<file path="src/rtl/spi_controller.sv">
// Mode 0 SPI controller: one byte per CS_n frame, MSB first, SCLK = clk / (2*CLK_DIV).
// Build option SPI_CTRL_BURST_EN: accept the next byte during HOLD and keep CS_n low.
//
// state | meaning
// IDLE  | ready for a byte, pins idle
// SETUP | CS_n low, first bit on PICO, SCLK low for D cycles
// XFER  | 16 SCLK half-periods of D cycles
// HOLD  | CS_n low, SCLK low for D cycles before release
// GAP   | CS_n high, not ready, D cycles
module spi_controller #(
  parameter int CLK_DIV = 4
) (
  input  logic       i_clk,
  input  logic       i_arst,
  input  logic       i_txDataValid,
  input  logic [7:0] i_txData,
  output logic       o_txReady,
  output logic       o_rxDataValid,
  output logic [7:0] o_rxData,
  output logic       o_SPI_CLK,
  output logic       o_SPI_PICO,
  input  logic       i_SPI_POCI,
  output logic       o_SPI_CS_n
);

  typedef enum logic [2:0] {IDLE, SETUP, XFER, HOLD, GAP} state_t;

  localparam logic [7:0] DIV_LAST = 8'(CLK_DIV - 1);
`ifdef SPI_CTRL_BURST_EN
  localparam bit BURST = 1'b1;
`else
  localparam bit BURST = 1'b0;
`endif

  state_t     state, state_nxt;
  logic [7:0] cnt, cnt_nxt;
  logic [3:0] half, half_nxt;
  logic [7:0] tx_sr, tx_nxt;
  logic [7:0] rx_sr, rx_nxt;
  logic       cs_n_nxt, sclk_nxt, pico_nxt, ready_nxt, rxv_nxt;
  logic [7:0] rxd_nxt;
  logic       cnt_done;
  logic       accept;

  assign cnt_done = (cnt == 8'd0);
  assign accept   = i_txDataValid && o_txReady;

  always_ff @(posedge i_clk or posedge i_arst) begin
    if (i_arst) begin
      state         <= IDLE;
      cnt           <= 8'd0;
      half          <= 4'd0;
      tx_sr         <= 8'd0;
      rx_sr         <= 8'd0;
      o_SPI_CS_n    <= 1'b1;
      o_SPI_CLK     <= 1'b0;
      o_SPI_PICO    <= 1'b0;
      o_txReady     <= 1'b1;
      o_rxDataValid <= 1'b0;
      o_rxData      <= 8'd0;
    end else begin
      state         <= state_nxt;
      cnt           <= cnt_nxt;
      half          <= half_nxt;
      tx_sr         <= tx_nxt;
      rx_sr         <= rx_nxt;
      o_SPI_CS_n    <= cs_n_nxt;
      o_SPI_CLK     <= sclk_nxt;
      o_SPI_PICO    <= pico_nxt;
      o_txReady     <= ready_nxt;
      o_rxDataValid <= rxv_nxt;
      o_rxData      <= rxd_nxt;
    end
  end

  always_comb begin
    state_nxt = state;
    cnt_nxt   = cnt;
    half_nxt  = half;
    tx_nxt    = tx_sr;
    rx_nxt    = rx_sr;
    cs_n_nxt  = o_SPI_CS_n;
    sclk_nxt  = o_SPI_CLK;
    pico_nxt  = o_SPI_PICO;
    ready_nxt = o_txReady;
    rxv_nxt   = 1'b0;
    rxd_nxt   = o_rxData;
    case (state)
      IDLE: begin
        if (accept) begin
          tx_nxt    = i_txData;
          pico_nxt  = i_txData[7];
          cs_n_nxt  = 1'b0;
          ready_nxt = 1'b0;
          cnt_nxt   = DIV_LAST;
          state_nxt = SETUP;
        end
      end
      SETUP: begin
        if (cnt_done) begin
          cnt_nxt   = DIV_LAST;
          half_nxt  = 4'd0;
          state_nxt = XFER;
        end else begin
          cnt_nxt = cnt - 8'd1;
        end
      end
      XFER: begin
        if (cnt_done) begin
          cnt_nxt  = DIV_LAST;
          sclk_nxt = ~o_SPI_CLK;
          half_nxt = half + 4'd1;
          // Falling edge: sample late in the high phase, then present the next bit.
          if (o_SPI_CLK) begin
            rx_nxt = {rx_sr[6:0], i_SPI_POCI};
            if (half != 4'd15) begin
              pico_nxt = tx_sr[6];
              tx_nxt   = {tx_sr[6:0], 1'b0};
            end
          end
          if (half == 4'd15) begin
            ready_nxt = BURST;
            state_nxt = HOLD;
          end
        end else begin
          cnt_nxt = cnt - 8'd1;
        end
      end
      HOLD: begin
        if (BURST && accept) begin
          rxd_nxt   = rx_sr;
          rxv_nxt   = 1'b1;
          tx_nxt    = i_txData;
          pico_nxt  = i_txData[7];
          ready_nxt = 1'b0;
          cnt_nxt   = DIV_LAST;
          state_nxt = SETUP;
        end else if (cnt_done) begin
          cs_n_nxt  = 1'b1;
          pico_nxt  = 1'b0;
          rxd_nxt   = rx_sr;
          rxv_nxt   = 1'b1;
          ready_nxt = 1'b0;
          cnt_nxt   = DIV_LAST;
          state_nxt = GAP;
        end else begin
          cnt_nxt = cnt - 8'd1;
        end
      end
      GAP: begin
        if (cnt_done) begin
          ready_nxt = 1'b1;
          state_nxt = IDLE;
        end else begin
          cnt_nxt = cnt - 8'd1;
        end
      end
      default: state_nxt = IDLE;
    endcase
  end

endmodule
</file>
<file path="config.mk">
export PLATFORM = ihp-sg13g2
export DESIGN_NAME = spi_controller
export DESIGN_NICKNAME = d
export VERILOG_FILES = /design/src/rtl/spi_controller.sv
export SDC_FILE = /design/constraint.sdc
export NUM_CORES = 1
export LEC_CHECK = 0
export BUFFER_PORTS_ARGS = -buffer_cell sg13g2_buf_2
export CORE_MARGIN = 24
export CORE_UTILIZATION = 30
export DETAILED_ROUTE_END_ITERATION = 7
export GPL_ROUTABILITY_DRIVEN = 0
export GPL_TIMING_DRIVEN = 0
export SYNTH_ARGS = -nofsm -noshare
export SYNTH_HDL_FRONTEND = slang
export SYNTH_SLANG_ARGS = --single-unit
</file>
<file path="constraint.sdc">
create_clock -name i_clk -period 1.7 [get_ports i_clk]
set_input_delay 0.34 -clock i_clk [delete_from_list [all_inputs] [get_ports i_clk]]
set_output_delay 0.34 -clock i_clk [all_outputs]
set_load 0.02 [all_outputs]
</file>
# Yosys cells after proc, flatten, opt, wreduce, memory -nomap -nowiden
# Cells that the tools add are included.
word_totals:
  reg_bits: 43
  in_bits: 12
  out_inout_bits: 13
  wordCells: 82
classes:
  n_addsub: 2
  eq_ne: 15
  n_mux: 33
  n_bitwise: 1
  n_reduce_logical: 20
ops:
  columns: ["op", "count"]
  rows:
  - ["$mux 7", 4]
  - ["$mux 8", 3]
  - ["$pmux 8 s3", 1]
  - ["$mux 3", 6]
  - ["$ne 2x2->1 const B", 9]
  - ["$reduce_and 6->1", 3]
  - ["$pmux 3 s5", 1]
  - ["$pmux 7 s2", 1]
  - ["$reduce_and 3->1", 4]
  - ["$mux 1", 11]
  - ["$logic_not 8->1", 1]
  - ["$mux 4", 2]
  - ["$pmux 4 s2", 1]
  - ["$sub 8x1->8 const B", 1]
  - ["$eq 3x2->1 const B", 2]
  - ["$reduce_bool 2->1", 3]
  - ["$reduce_bool 3->1", 2]
  - ["$reduce_and 5->1", 1]
  - ["$add 4x1->4 const B", 1]
  - ["$eq 4x4->1 const B", 1]
  - ["$ne 4x4->1 const B", 1]
  - ["$pmux 1 s4", 1]
  - ["$reduce_and 2->1", 2]
  - ["$reduce_bool 4->1", 1]
  - ["8 further kinds", 8]

# Depth between registers and ports, before layout
# Gate-level depths: netlist of the first run.
logic_depth:
  word_depth: 5
  ltp_mapped: 7
  depth_no_buf: 4

# Worst setup path after synthesis of the first run
# No wires, ideal clock.
synth_timing:
  kind: "reg2reg"
  start: "register cnt[5]"
  end: "register o_rxData[0]"
  setup_ns: 0.122
  arrival_time_ns: 0.981
  setup_slack_ns: 0.597
  path_stages_with_launch: 7
  n_path_buf: 2
  cell_sequence: "dfrbpq_1 -> buf_16 -> nor4_2 -> nand2_2 -> nor2_2 -> buf_8 -> mux2_1"
synth_between:
  elab_chain_len: 2
synth_rtl:
  columns: ["item", "line", "text"]
  rows:
  - ["start: declaration", "36", "logic [7:0] cnt, cnt_nxt;"]
  - ["start signal: assignment", "63", "cnt <= cnt_nxt;"]
  - ["$logic_not 8->1", "45", "assign cnt_done = (cnt == 8'd0);"]
  - ["$reduce_and 2->1 (no source line)", null, null]
  - ["end signal: assignment", "72", "o_rxData <= rxd_nxt;"]
  - ["end: declaration", "19", "output logic [7:0] o_rxData,"]
# No other way between the ends.
# A chain may end at the register's enable or synchronous reset.

# Final worst setup path of the first run
# Same ends and word-level chain as after synthesis.

==> results.md, run 1 <==
* Port bufs at 24
* Reg-to-Reg End: o_rxData[0]
* # DRC at 0
* Gr ovfl total at 0
* CP max FO at 8
* Max-cap viol count at 0
* Family with the most delay on the worst path: simple AND/OR/NAND/NOR gates
* Die Y at 170 um
* Metal4 wire len at about 530 um
* Slowest CP cell: nor4_2
* Max IR drop VDD at 5.04 mV
* Top-Level Pins at 25
* Core Rows at 31
* First-pass GRT wire length at roughly 14000 um
* Initial antenna violation count at 0
* Seq cells post-synth at 43
* Worst Hold Class: in -> reg
* Max-fanout violation count at 0
* Cell area after synthesis at 4460 um^2
* Detailed-route wire length per cell at between 20 and 30 um
* Fin crit period at 1.54 ns
* Final Non-Filler Cells at 325
* Routed WL at 8960 um
* Vias in the first global route at 2272
* CP Launch Type: register
* Antenna-violating nets left at 0
* Yosys top cell by area: dfrbpq_1
* Worst Hold Endpoint: rx_sr[0]
* CTS sink cnt at 43
* Area share of the largest cell type after synthesis at 47.3%
* Syn avg cell area at 16.9 um^2
* Top cells by area, synth: dfrbpq_1 47%, mux2_1 6.9%, o21ai_1 5.3%, a221oi_1 3.9%, nor2_1 3.1%
* First drt pass iteration count at 4
* Hold path cells at 2
* DRT iter0 DRCs at around 220
* PwrDens at 358 nW/um^2
* Clock Tree Buf Depth at 2
* H-tree lvl count at 3
* Tightest Pin Transition at ~0.41 ns
* Worst skew pair latency at approximately 0.24 ns
* CTS tree: done
* Max frequency at 651 MHz
* Number of vias per cell at slightly below 7
* Worst setup path class: reg -> reg
* GR Util All Layers at 4.32%
* Status: complete, no violations
* Final Cycle Share at 90.3%
* Layout area overhead at 12.4%
* # Taps at 0
* Dpl cells at 310
* Die area at 28900 um^2
* RSZ-0062 raised after global routing: no
* Setup violations, final at 0
* Clk slew on worst S/H paths at 0.05 ns
* HPWL Detailed at 6760 um
* Via count at approximately 2200
* # diodes at 0
* Metal3 WL at 3980 um
* Commonest non-fill, non-tap cell in the layout: dfrbpq_1
* Worst setup EP type: register
* Critical Path Max Stage Delay at 0.24 ns
* Most frequent cells in the layout: 43 x dfrbpq_1, 35 x buf_1, 29 x buf_2, 26 x o21ai_1, 21 x inv_1
* Core area at 14200 um^2
* Root Driver: buf_4
* Clock Skew at 0.00882 ns
* Hold slack at 0.304 ns
* Register area share after synthesis at 47.3%
* Routed Metal2 length at 4450 um
* Arrival time worst endpoint at 1.65 ns
* Final hold vios at 0
* Pwr Total at 1.79 mW
* Worst path cell trace: buf_16, buf_1, nor4_2, nand2_2, nor2_2, buf_8, buf_2, mux2_1
* CP bufs+invs at 4
* Final Max Tran Viols at 0
* Starting Density at 31.3%
* Netlist cell types at 34
* Crit path from: cnt[5]
* Yosys warnings at 1
* Min-delay src: i_SPI_POCI
* Syn Nets at about 280
* Worst Reg-to-Reg Cells at 8
* Syn Inst Count at 263
* Num CTS Buffers at 9
* Relative slew margins at 83.8%
* Worst R2R Setup Slack at 0.16 ns
* Leak at 597 nW
* Share of layout cells above drive strength 1 at 15.4%
* DIE WIDTH at 170 um
* Required time worst endpoint at between 1.5 and 2 ns
* Largest net degree at the start of global routing at 9
* Final nets at around 330
* R2r startpoint: cnt[5]
-- kinds of logic after synthesis --
logic type / synth area share [%]
DFF: 47.3
buffers and inverters: 6.80
muxes: 7.37
AOI/OAI and AO/OA: 14.5
xor gates and xnor gates: 0.652
and+or+nand+nor: 23.4
-- worst reg2reg max path, delay by kind of cell (launching register included) --
kind | cells | stage delay [ns]
multiplexers | 1 | 0.19
buffers and inverters | 4 | 0.47
AND/OR/NAND/NOR | 3 | 0.55
flip-flops | 1 | 0.21
-- routing by layer --
layer   global-route usage (%)  part of all wire [%]
Metal5                       0                     0
Metal4                       0                   5.9
Metal3                    6.51                    44
Metal2                    11.3                    50
-- metrics by stage --
step | TNS, ns | cell area [um^2] | utilization (%) | setup WS, ns
2_1_floorplan | 0 | 4460 | - | 0.402
3_3_place_gp | -0.307 | 4670 | 32.8 | -0.0164
3_5_place_dp | -0.551 | 4840 | 34.0 | -0.112
4_1_cts | 0 | 5010 | 35.2 | 0.0690
5_1_grt | 0 | 5010 | 35.2 | 0.0718
6_report | 0 | 5010 | 35.2 | 0.165
-- layout make-up --
type / count / area, um^2
inverter: 16 / 87.1
clock inverter: 5 / 27.2
timing repair buffer: 48 / 394
fill: 917 / 9220
sequential: 43 / 2110
multi-input combinational: 185 / 2050
clock buffer: 9 / 131
buffer: 19 / 216
-- where the power goes --
group | total (mW) | switching (mW) | internal [mW]
logic | 0.0272 | 0.0172 | 0.00996
clock network | 0.450 | 0.246 | 0.204
registers | 1.31 | 0.000534 | 1.31
total | 1.79 | 0.264 | 1.53
-- synth_stat cells --
master    count
a21o_1        2
a21oi_1      15
a221oi_1     12
a22oi_1       7
and2_1        2
and3_1        7
and4_1        2
buf_1        12
buf_16        1
buf_2         4
buf_8         2
dfrbpq_1     43
inv_1        16
mux2_1       17
mux2_2        1
nand2_1       6
nand2_2       2
nand2b_1      6
nand3_1      14
nand3b_1      3
nand4_1       4
nor2_1       19
nor2_2        1
nor2b_1       4
nor3_1        9
nor3_2        3
nor4_1       12
nor4_2        2
o21ai_1      26
or2_1         2
or3_1         2
or4_1         3
xnor2_1       1
xor2_1        1
-- registers in the layout (all words and copies together), names as in the netlist --
signal         flops
state              3
o_rxDataValid      1
o_SPI_PICO         1
o_rxData           8
o_txReady          1
cnt                8
rx_sr              8
half               4
o_SPI_CS_n         1
tx_sr              7
o_SPI_CLK          1
-- repair_timing --
item                                    in CTS  in global routing
hold buffers                                 0                  0
gates resized for setup                      0                  1
endpoints found under the setup margin       7                  5
pin swaps                                    1                  0
setup buffers                                1                  0
-- how the worst max path moves through the flow --
| stage | to | slack, ns | cells after the start |
|---|---|---|---|
| 3_3_place_gp | tx_sr[3] | -0.02 | 2 |
| 5_1_grt | o_rxData[0] | 0.07 | 8 |
| 2_1_floorplan | cnt[0] | 0.40 | 1 |
| 3_5_place_dp | o_rxData[0] | -0.11 | 8 |
| 6_report | o_rxData[0] | 0.16 | 8 |
| 4_1_cts | o_rxData[0] | 0.07 | 8 |
(Power assumes the default switching activity.)
==> inputs of run 2 (changes only) <==
--- a/config.mk
+++ b/config.mk
@@ -5,6 +5,7 @@
 export SDC_FILE = /design/constraint.sdc
 export NUM_CORES = 1
 export LEC_CHECK = 0
+export ABC_AREA = 1
 export BUFFER_PORTS_ARGS = -buffer_cell sg13g2_buf_2
 export CORE_MARGIN = 24
 export CORE_UTILIZATION = 30
==> run 2 against run 1 <==
Against the previous run:
- first-iteration DRC count decreased by 81%
- routed wire length decreased by 29%
- clock power decreased by 4%
- critical path depth increased by 4
- clock-buffer cell count unchanged
- worst hold slack got worse by 0.018 ns
- register-to-register slack got worse by 0.02 ns
- global-route usage decreased by 0.75 points
- largest power group unchanged
==> results.md, run 2 <==
* Initial antenna violation count at 0 (unchanged)
* Relative slew margins at 90.7% (was 83.8%)
* HPWL Detailed at 4880 um (was 6760 um)
* Post-synthesis compound-gate area fraction at 14.2% (was 14.5%)
* Clk slew on worst S/H paths at 0.05 ns (about the same)
* Multiplexer area fraction after synthesis at 0.480% (was 7.37%)
* Syn avg cell area at 15.3 um^2 (was 16.9 um^2)
* Yosys warnings at 1 (unchanged)
* Top-Level Pins at 25 (unchanged)
* CP bufs+invs at 4 (unchanged)
* Starting Density at 30.9% (was 31.3%)
* Number of vias per cell at 5.48 (was 6.87)
* Num CTS Buffers at 9 (unchanged)
* CP Launch Type: register (unchanged)
* Slowest CP cell: dfrbpq_1 (was nor4_2)
* Core Rows at 29 (was 31)
* Most frequent cells after synthesis: 43 x dfrbpq_1, 43 x inv_1, 38 x nand2_1 (was 43 x dfrbpq_1, 26 x o21ai_1, 19 x nor2_1)
* CP max FO at 8 (unchanged)
* DRT iter0 DRCs at 42 (was 221)
* Yosys top cell by area: dfrbpq_1 (unchanged)
* Share of layout cells above drive strength 1 at 18.1% (was 15.4%)
* Final hold vios at 0 (unchanged)
* XOR/XNOR share of the synthesized area at 1.92% (was 0.652%)
* Syn Inst Count at 247 (was 263)
* Status: complete, no violations (unchanged)
* Die Y at 160 um (was 170 um)
* Port bufs at 24 (unchanged)
* Worst Reg-to-Reg Cells at 12 (was 8)
* Metal3 WL at 2950 um (was 3980 um)
* Vias in the first global route at 1752 (was 2272)
* Max-fanout violation count at 0 (unchanged)
* First drt pass iteration count at 4 (unchanged)
* Final Cycle Share at 91.4% (was 90.3%)
* Routed Metal2 length at 3310 um (was 4450 um)
* RSZ-0062 raised after global routing: no (unchanged)
* Clock Tree Buf Depth at 2 (unchanged)
* PwrDens at 826 nW/um^2 (was 358 nW/um^2)
* DP Worst Slack at -0.0862 ns (was -0.112 ns)
* # diodes at 0 (unchanged)
* DIE WIDTH at 160 um (was 170 um)
* Clock Skew at 0.00528 ns (was 0.00882 ns)
* Via count at 1667 (was 2234)
* Tightest Pin Transition at 0.233 ns (was 0.407 ns)
* First-pass GRT wire length at 10500 um (was 14300 um)
* Commonest non-fill, non-tap cell in the layout: inv_1 (was dfrbpq_1)
* # hold bufs at CTS at 0 (unchanged)
* # Taps at 0 (unchanged)
* Seq cells post-synth at 43 (unchanged)
* Family with the most delay on the worst path: simple AND/OR/NAND/NOR gates (unchanged)
* Worst skew pair latency at 0.23 ns (was 0.24 ns)
* Area share of the largest cell type after synthesis at 55.7% (was 47.3%)
* GR Util All Layers at 3.57% (was 4.32%)
* Netlist cell types at 25 (was 34)
* Worst setup path class: reg -> reg (unchanged)
* # DRC at 0 (unchanged)
* Detailed-route wire length per cell at 20.9 um (was 27.6 um)
* H-tree lvl count at 3 (unchanged)
* Largest net degree at the start of global routing at 9 (unchanged)
* Post-synthesis simple-gate area fraction at 19.4% (was 23.4%)
* Register area share after synthesis at 55.7% (was 47.3%)
* Arrival time worst endpoint at 1.67 ns (was 1.65 ns)
* Top cells by area, synth: dfrbpq_1 56%, o21ai_1 7.7%, nand2_1 7.3%, inv_1 6.2%, nor2_1 5.4% (was dfrbpq_1 47%, mux2_1 6.9%, o21ai_1 5.3%, a221oi_1 3.9%, nor2_1 3.1%)
* CP Depth at 12 (was 8)
* Gr ovfl total at 0 (unchanged)
* Post-synth top flop: dfrbpq_1 (unchanged)
* Fin util at 35.3% (was 35.2%)
* Setup violations, final at 0 (unchanged)
* CTS sink cnt at 43 (unchanged)
* Worst Hold Class: reg -> reg (was in -> reg)
* Leak at 512 nW (was 597 nW)
* Max frequency at 643 MHz (was 651 MHz)
* Final worst setup slack at 0.146 ns (was 0.165 ns)
* Critical Path Max Stage Delay at 0.21 ns (was 0.24 ns)
* Fin crit period at 1.55 ns (was 1.54 ns)
* Max-cap viol count at 0 (unchanged)
* Max IR drop VDD at 5.63 mV (was 5.04 mV)
* Most frequent cells in the layout: 48 x inv_1, 43 x dfrbpq_1, 38 x nand2_1, 32 x o21ai_1, 29 x buf_2 (was 43 x dfrbpq_1, 35 x buf_1, 29 x buf_2, 26 x o21ai_1, 21 x inv_1)
* Root Driver: buf_4 (unchanged)
* Core area at 12300 um^2 (was 14200 um^2)
* Worst path cell trace: nor2_2, nand3_1, nor3_2, nand3_1, buf_4, buf_4, nand2_1, a21oi_2, buf_2, buf_2, o21ai_1, o21ai_1 (was buf_16, buf_1, nor4_2, nand2_2, nor2_2, buf_8, buf_2, mux2_1)
* Final Max Tran Viols at 0 (unchanged)
* Metal4 wire len at 84 um (was 527 um)
* Required time worst endpoint at 1.81 ns (was 1.82 ns)
* Final nets at 313 (was 334)
* Largest family of logic cells by synthesized area: simple AND/OR/NAND/NOR gates (unchanged)
* Die area at 25700 um^2 (was 28900 um^2)
* Routed WL at 6350 um (was 8960 um)
* CTS tree: done (unchanged)
* Layout area overhead at 14.2% (was 12.4%)
* Syn Nets at 259 (was 275)
* Biggest regs: cnt x8, o_rxData x8, rx_sr x8 (unchanged)
* Worst setup EP type: register (unchanged)
* Antenna-violating nets left at 0 (unchanged)
* Cell area after synthesis at 3780 um^2 (was 4460 um^2)
* Hold path cells at 2 (unchanged)
==> run 2: stage by stage <==
stage	instances	total power [mW]	hold WS [ns]	instance area [um^2]	TNS, ns
2_1_floorplan	247	2.80	0.249	3780	0
3_3_place_gp	271	3.07	0.259	4000	0
3_5_place_dp	283	3.13	0.269	4090	-0.697
4_1_cts	300	3.57	0.279	4270	0
5_1_grt	304	3.81	0.274	4320	0
6_report	304	3.57	0.285	4320	0
==> run 2: report_power, final <==
part | internal [mW] | switching [mW] | total (mW)
registers | 1.83 | 0.117 | 1.95
logic | 0.459 | 0.733 | 1.19
clock network | 0.203 | 0.228 | 0.432
total | 2.49 | 1.08 | 3.57
==> run 2: cell families after synthesis <==
logic type	count (synthesis)
xor+xnor	5
compound gates	58
mux	1
flops	43
simple gates	91
buf+inv	49
==> run 2: final cells by class <==
type                    instances  area (um^2)
repair buffers                 43          368
inverters                      43          234
fillers                       804         7940
clock inverters                 5         27.2
plain buffers                   6         78.0
multi-input cells             155         1380
flip-flops and latches         43         2110
clock buffers                   9          131
==> run 2: repair_timing <==
action	4_1_cts	5_1_grt
setup buffers	3	4
pin swaps	3	5
endpoints found under the setup margin	14	20
gates resized for setup	0	8
==> run 2: final timing paths <==
path	startpoint	endpoint	slack [ns]
worst max-delay path	cnt[1]	cnt[1]	0.15
worst min-delay path	cnt[7]	cnt[7]	0.29
worst max register to register	cnt[1]	cnt[1]	0.15
worst min register to register	cnt[7]	cnt[7]	0.29
max in group asynchronous	i_arst	o_rxDataValid	0.81
min in group asynchronous	i_arst	state[2]	0.55
==> run 2: routing by layer <==
| metal | up-vias | GRT usage [%] | share of wire, % |
|---|---|---|---|
| Metal3 | 18 | 6.00 | 47 |
| Metal1 | 933 | - | - |
| Metal2 | 716 | 8.56 | 52 |
| Metal4 | 0 | 0 | 1.3 |
| Metal5 | - | 0 | 0 |
==> run 2: worst min-delay path, stage by stage (launching register included) <==
cell and delay, ns:
dfrbpq_1 0.18, inv_1 0.04, a21oi_1 0.03
==> inputs of run 3 (changes only) <==
--- a/config.mk
+++ b/config.mk
@@ -12,6 +12,7 @@
 export DETAILED_ROUTE_END_ITERATION = 7
 export GPL_ROUTABILITY_DRIVEN = 0
 export GPL_TIMING_DRIVEN = 0
+export PLACE_DENSITY_LB_ADDON = 0.08
 export SYNTH_ARGS = -nofsm -noshare
 export SYNTH_HDL_FRONTEND = slang
 export SYNTH_SLANG_ARGS = --single-unit
==> run 3 against run 2 <==
Against the previous run:
- cell count up 0.99%
- cell area up 0.29%
- clock power up 3%
- critical path depth unchanged
- global-route usage up 0.23 points
- sequential power about the same
- largest cell class unchanged
==> results.md, run 3 (same netlist as run 2, synthesis figures left out) <==
* Status: complete, no violations (unchanged)
* Initial antenna violation count at 0 (unchanged)
* GRT Max-Usage Layer: Metal2 (unchanged)
* Leak at 506 nW (was 512 nW)
* Port bufs at 24 (unchanged)
* Layout area overhead at 14.6% (was 14.2%)
* DIE WIDTH at 160 um (unchanged)
* Dpl cells at 284 (was 283)
* Final Non-Filler Cells at 307 (was 304)
* Required time worst endpoint at 1.82 ns (was 1.81 ns)
* CTS sink cnt at 43 (unchanged)
* Biggest regs: cnt x8, o_rxData x8, rx_sr x8 (unchanged)
* Setup violations, final at 0 (unchanged)
* Clk slew on worst S/H paths at 0.05 ns (about the same)
* Vias in the first global route at 1738 (was 1752)
* Max frequency at 653 MHz (was 643 MHz)
* Critical Path Max Stage Delay at 0.21 ns (about the same)
* First-pass GRT wire length at 10900 um (was 10500 um)
* Top-Level Pins at 25 (unchanged)
* Largest net degree at the start of global routing at 9 (unchanged)
* Final Max Tran Viols at 0 (unchanged)
* Core area at 12300 um^2 (unchanged)
* First drt pass iteration count at 4 (unchanged)
* Max IR drop VDD at 9.75 mV (was 5.63 mV)
* Most common cell on crit path: buf_2
* Fin crit period at 1.53 ns (was 1.55 ns)
* Metal4 Track Usage GR at 0% (unchanged)
* Arrival time worst endpoint at 1.65 ns (was 1.67 ns)
* Most frequent cells in the layout: 48 x inv_1, 43 x dfrbpq_1, 38 x nand2_1, 32 x o21ai_1, 30 x buf_2 (was 48 x inv_1, 43 x dfrbpq_1, 38 x nand2_1, 32 x o21ai_1, 29 x buf_2)
* GRT Metal3 Usage at 6.52% (was 6.00%)
* # hold bufs at CTS at 0 (unchanged)
* Filler cells at 829 (was 804)
* RSZ-0062 raised after global routing: yes (was no)
* Pwr Total at 3.60 mW (was 3.57 mW)
* CTS tree: done (unchanged)
* PwrDens at 830 nW/um^2 (was 826 nW/um^2)
* Max-cap viol count at 0 (unchanged)
* Detailed-route wire length per cell at 22.4 um (was 20.9 um)
* Antenna-violating nets left at 0 (unchanged)
* Max-fanout violation count at 0 (unchanged)
* Worst path cell trace: nor2_2, nand3_1, nor3_2, nand3_1, buf_4, buf_2, nand2_1, a21oi_2, buf_2, buf_2, o21ai_1, o21ai_1 (was nor2_2, nand3_1, nor3_2, nand3_1, buf_4, buf_4, nand2_1, a21oi_2, buf_2, buf_2, o21ai_1, o21ai_1)
* # DRC at 0 (unchanged)
* Routed WL at 6870 um (was 6350 um)
* Root Driver: buf_4 (unchanged)
* Starting Density at 30.9% (unchanged)
* Worst skew pair latency at 0.23 ns (about the same)
* HPWL Detailed at 5030 um (was 4880 um)
* Relative slew margins at 88.5% (was 90.7%)
* CP max FO at 8 (unchanged)
* Final Cycle Share at 90.0% (was 91.4%)
* Worst setup path class: reg -> reg (unchanged)
* CP Launch Type: register (unchanged)
* Clock Skew at 0.00572 ns (was 0.00528 ns)
* Num CTS Buffers at 9 (unchanged)
* # diodes at 0 (unchanged)
* H-tree lvl count at 3 (unchanged)
* Commonest non-fill, non-tap cell in the layout: inv_1 (unchanged)
* Tightest Pin Transition at 0.289 ns (was 0.233 ns)
* # Taps at 0 (unchanged)
* Final nets at 316 (was 313)
* Worst setup EP type: register (unchanged)
* Number of vias per cell at 5.52 (was 5.48)
* Global routing Metal2 resource utilization at 8.97% (was 8.56%)
* Die Y at 160 um (unchanged)
* Final hold vios at 0 (unchanged)
* GR Util All Layers at 3.81% (was 3.57%)
* Die area at 25700 um^2 (unchanged)
* Hold slack at 0.272 ns (was 0.285 ns)
* DRT iter0 DRCs at 64 (was 42)
* Via count at 1695 (was 1667)
* Gr ovfl total at 0 (unchanged)
* Share of layout cells above drive strength 1 at 17.6% (was 18.1%)
* Clock Tree Buf Depth at 2 (unchanged)
* Core Rows at 29 (unchanged)
* Slowest CP cell: dfrbpq_1 (unchanged)
* Worst Hold Class: reg -> reg (unchanged)
[run 3: changes by cell type in the layout (fill, tap and decap cells not counted), sizes merged]
cell | previous run | this run
buf | 58 | 61
[run 3: per-stage QoR]
stage          instance area (um^2)  util [%]  TNS, ns  setup WS [ns]
3_5_place_dp                   4100      33.4    -1.33         -0.136
3_3_place_gp                   4000      32.6    -1.73        -0.0512
5_1_grt                        4330      35.4  -0.0117       -0.00560
4_1_cts                        4280      34.9        0         0.0131
6_report                       4330      35.4        0          0.169
2_1_floorplan                  3780         -        0          0.402
[run 3: layout make-up]
cell class / instances / area, um^2 / share of cell area (%)
plain buffers: 6 / 78.0 / 1.80
clock inverters: 5 / 27.2 / 0.628
multi-input cells: 155 / 1370 / 31.7
flip-flops and latches: 43 / 2110 / 48.6
clock buffers: 9 / 131 / 3.01
repair buffers: 46 / 385 / 8.87
inverters: 43 / 234 / 5.40
[run 3: worst max-delay path, delay by kind of cell (launching register included)]
family          cells  cell delay (ns)
flops               1             0.21
compound gates      3             0.22
simple gates        5             0.53
buf+inv             4             0.45
[run 3: per-layer routing]
layer | routed length (um) | up-vias
Metal1 | - | 945
Metal4 | 11 | 0
Metal5 | 0 | -
Metal2 | 3560 | 746
Metal3 | 3300 | 4
[run 3: power by group]
group,switching (mW),internal (mW),total (mW)
clock,0.240,0.204,0.444
combinational,0.735,0.471,1.21
sequential,0.116,1.83,1.95
[run 3: path summary, 6_finish.rpt]
path	cells past startpoint	to	slack [ns]	from
max	12	cnt[0]	0.17	cnt[0]
min	2	cnt[7]	0.27	cnt[7]
max reg2reg	12	cnt[0]	0.17	cnt[0]
min reg2reg	2	cnt[7]	0.27	cnt[7]
max in group asynchronous	5	half[1]	0.70	i_arst
min in group asynchronous	4	rx_sr[2]	0.69	i_arst
[run 3: timing repair]
item                       4_1_cts  5_1_grt
pin swaps                        4        4
setup buffers                    4        5
setup endpoints to repair       19       29
resized for setup                0        6
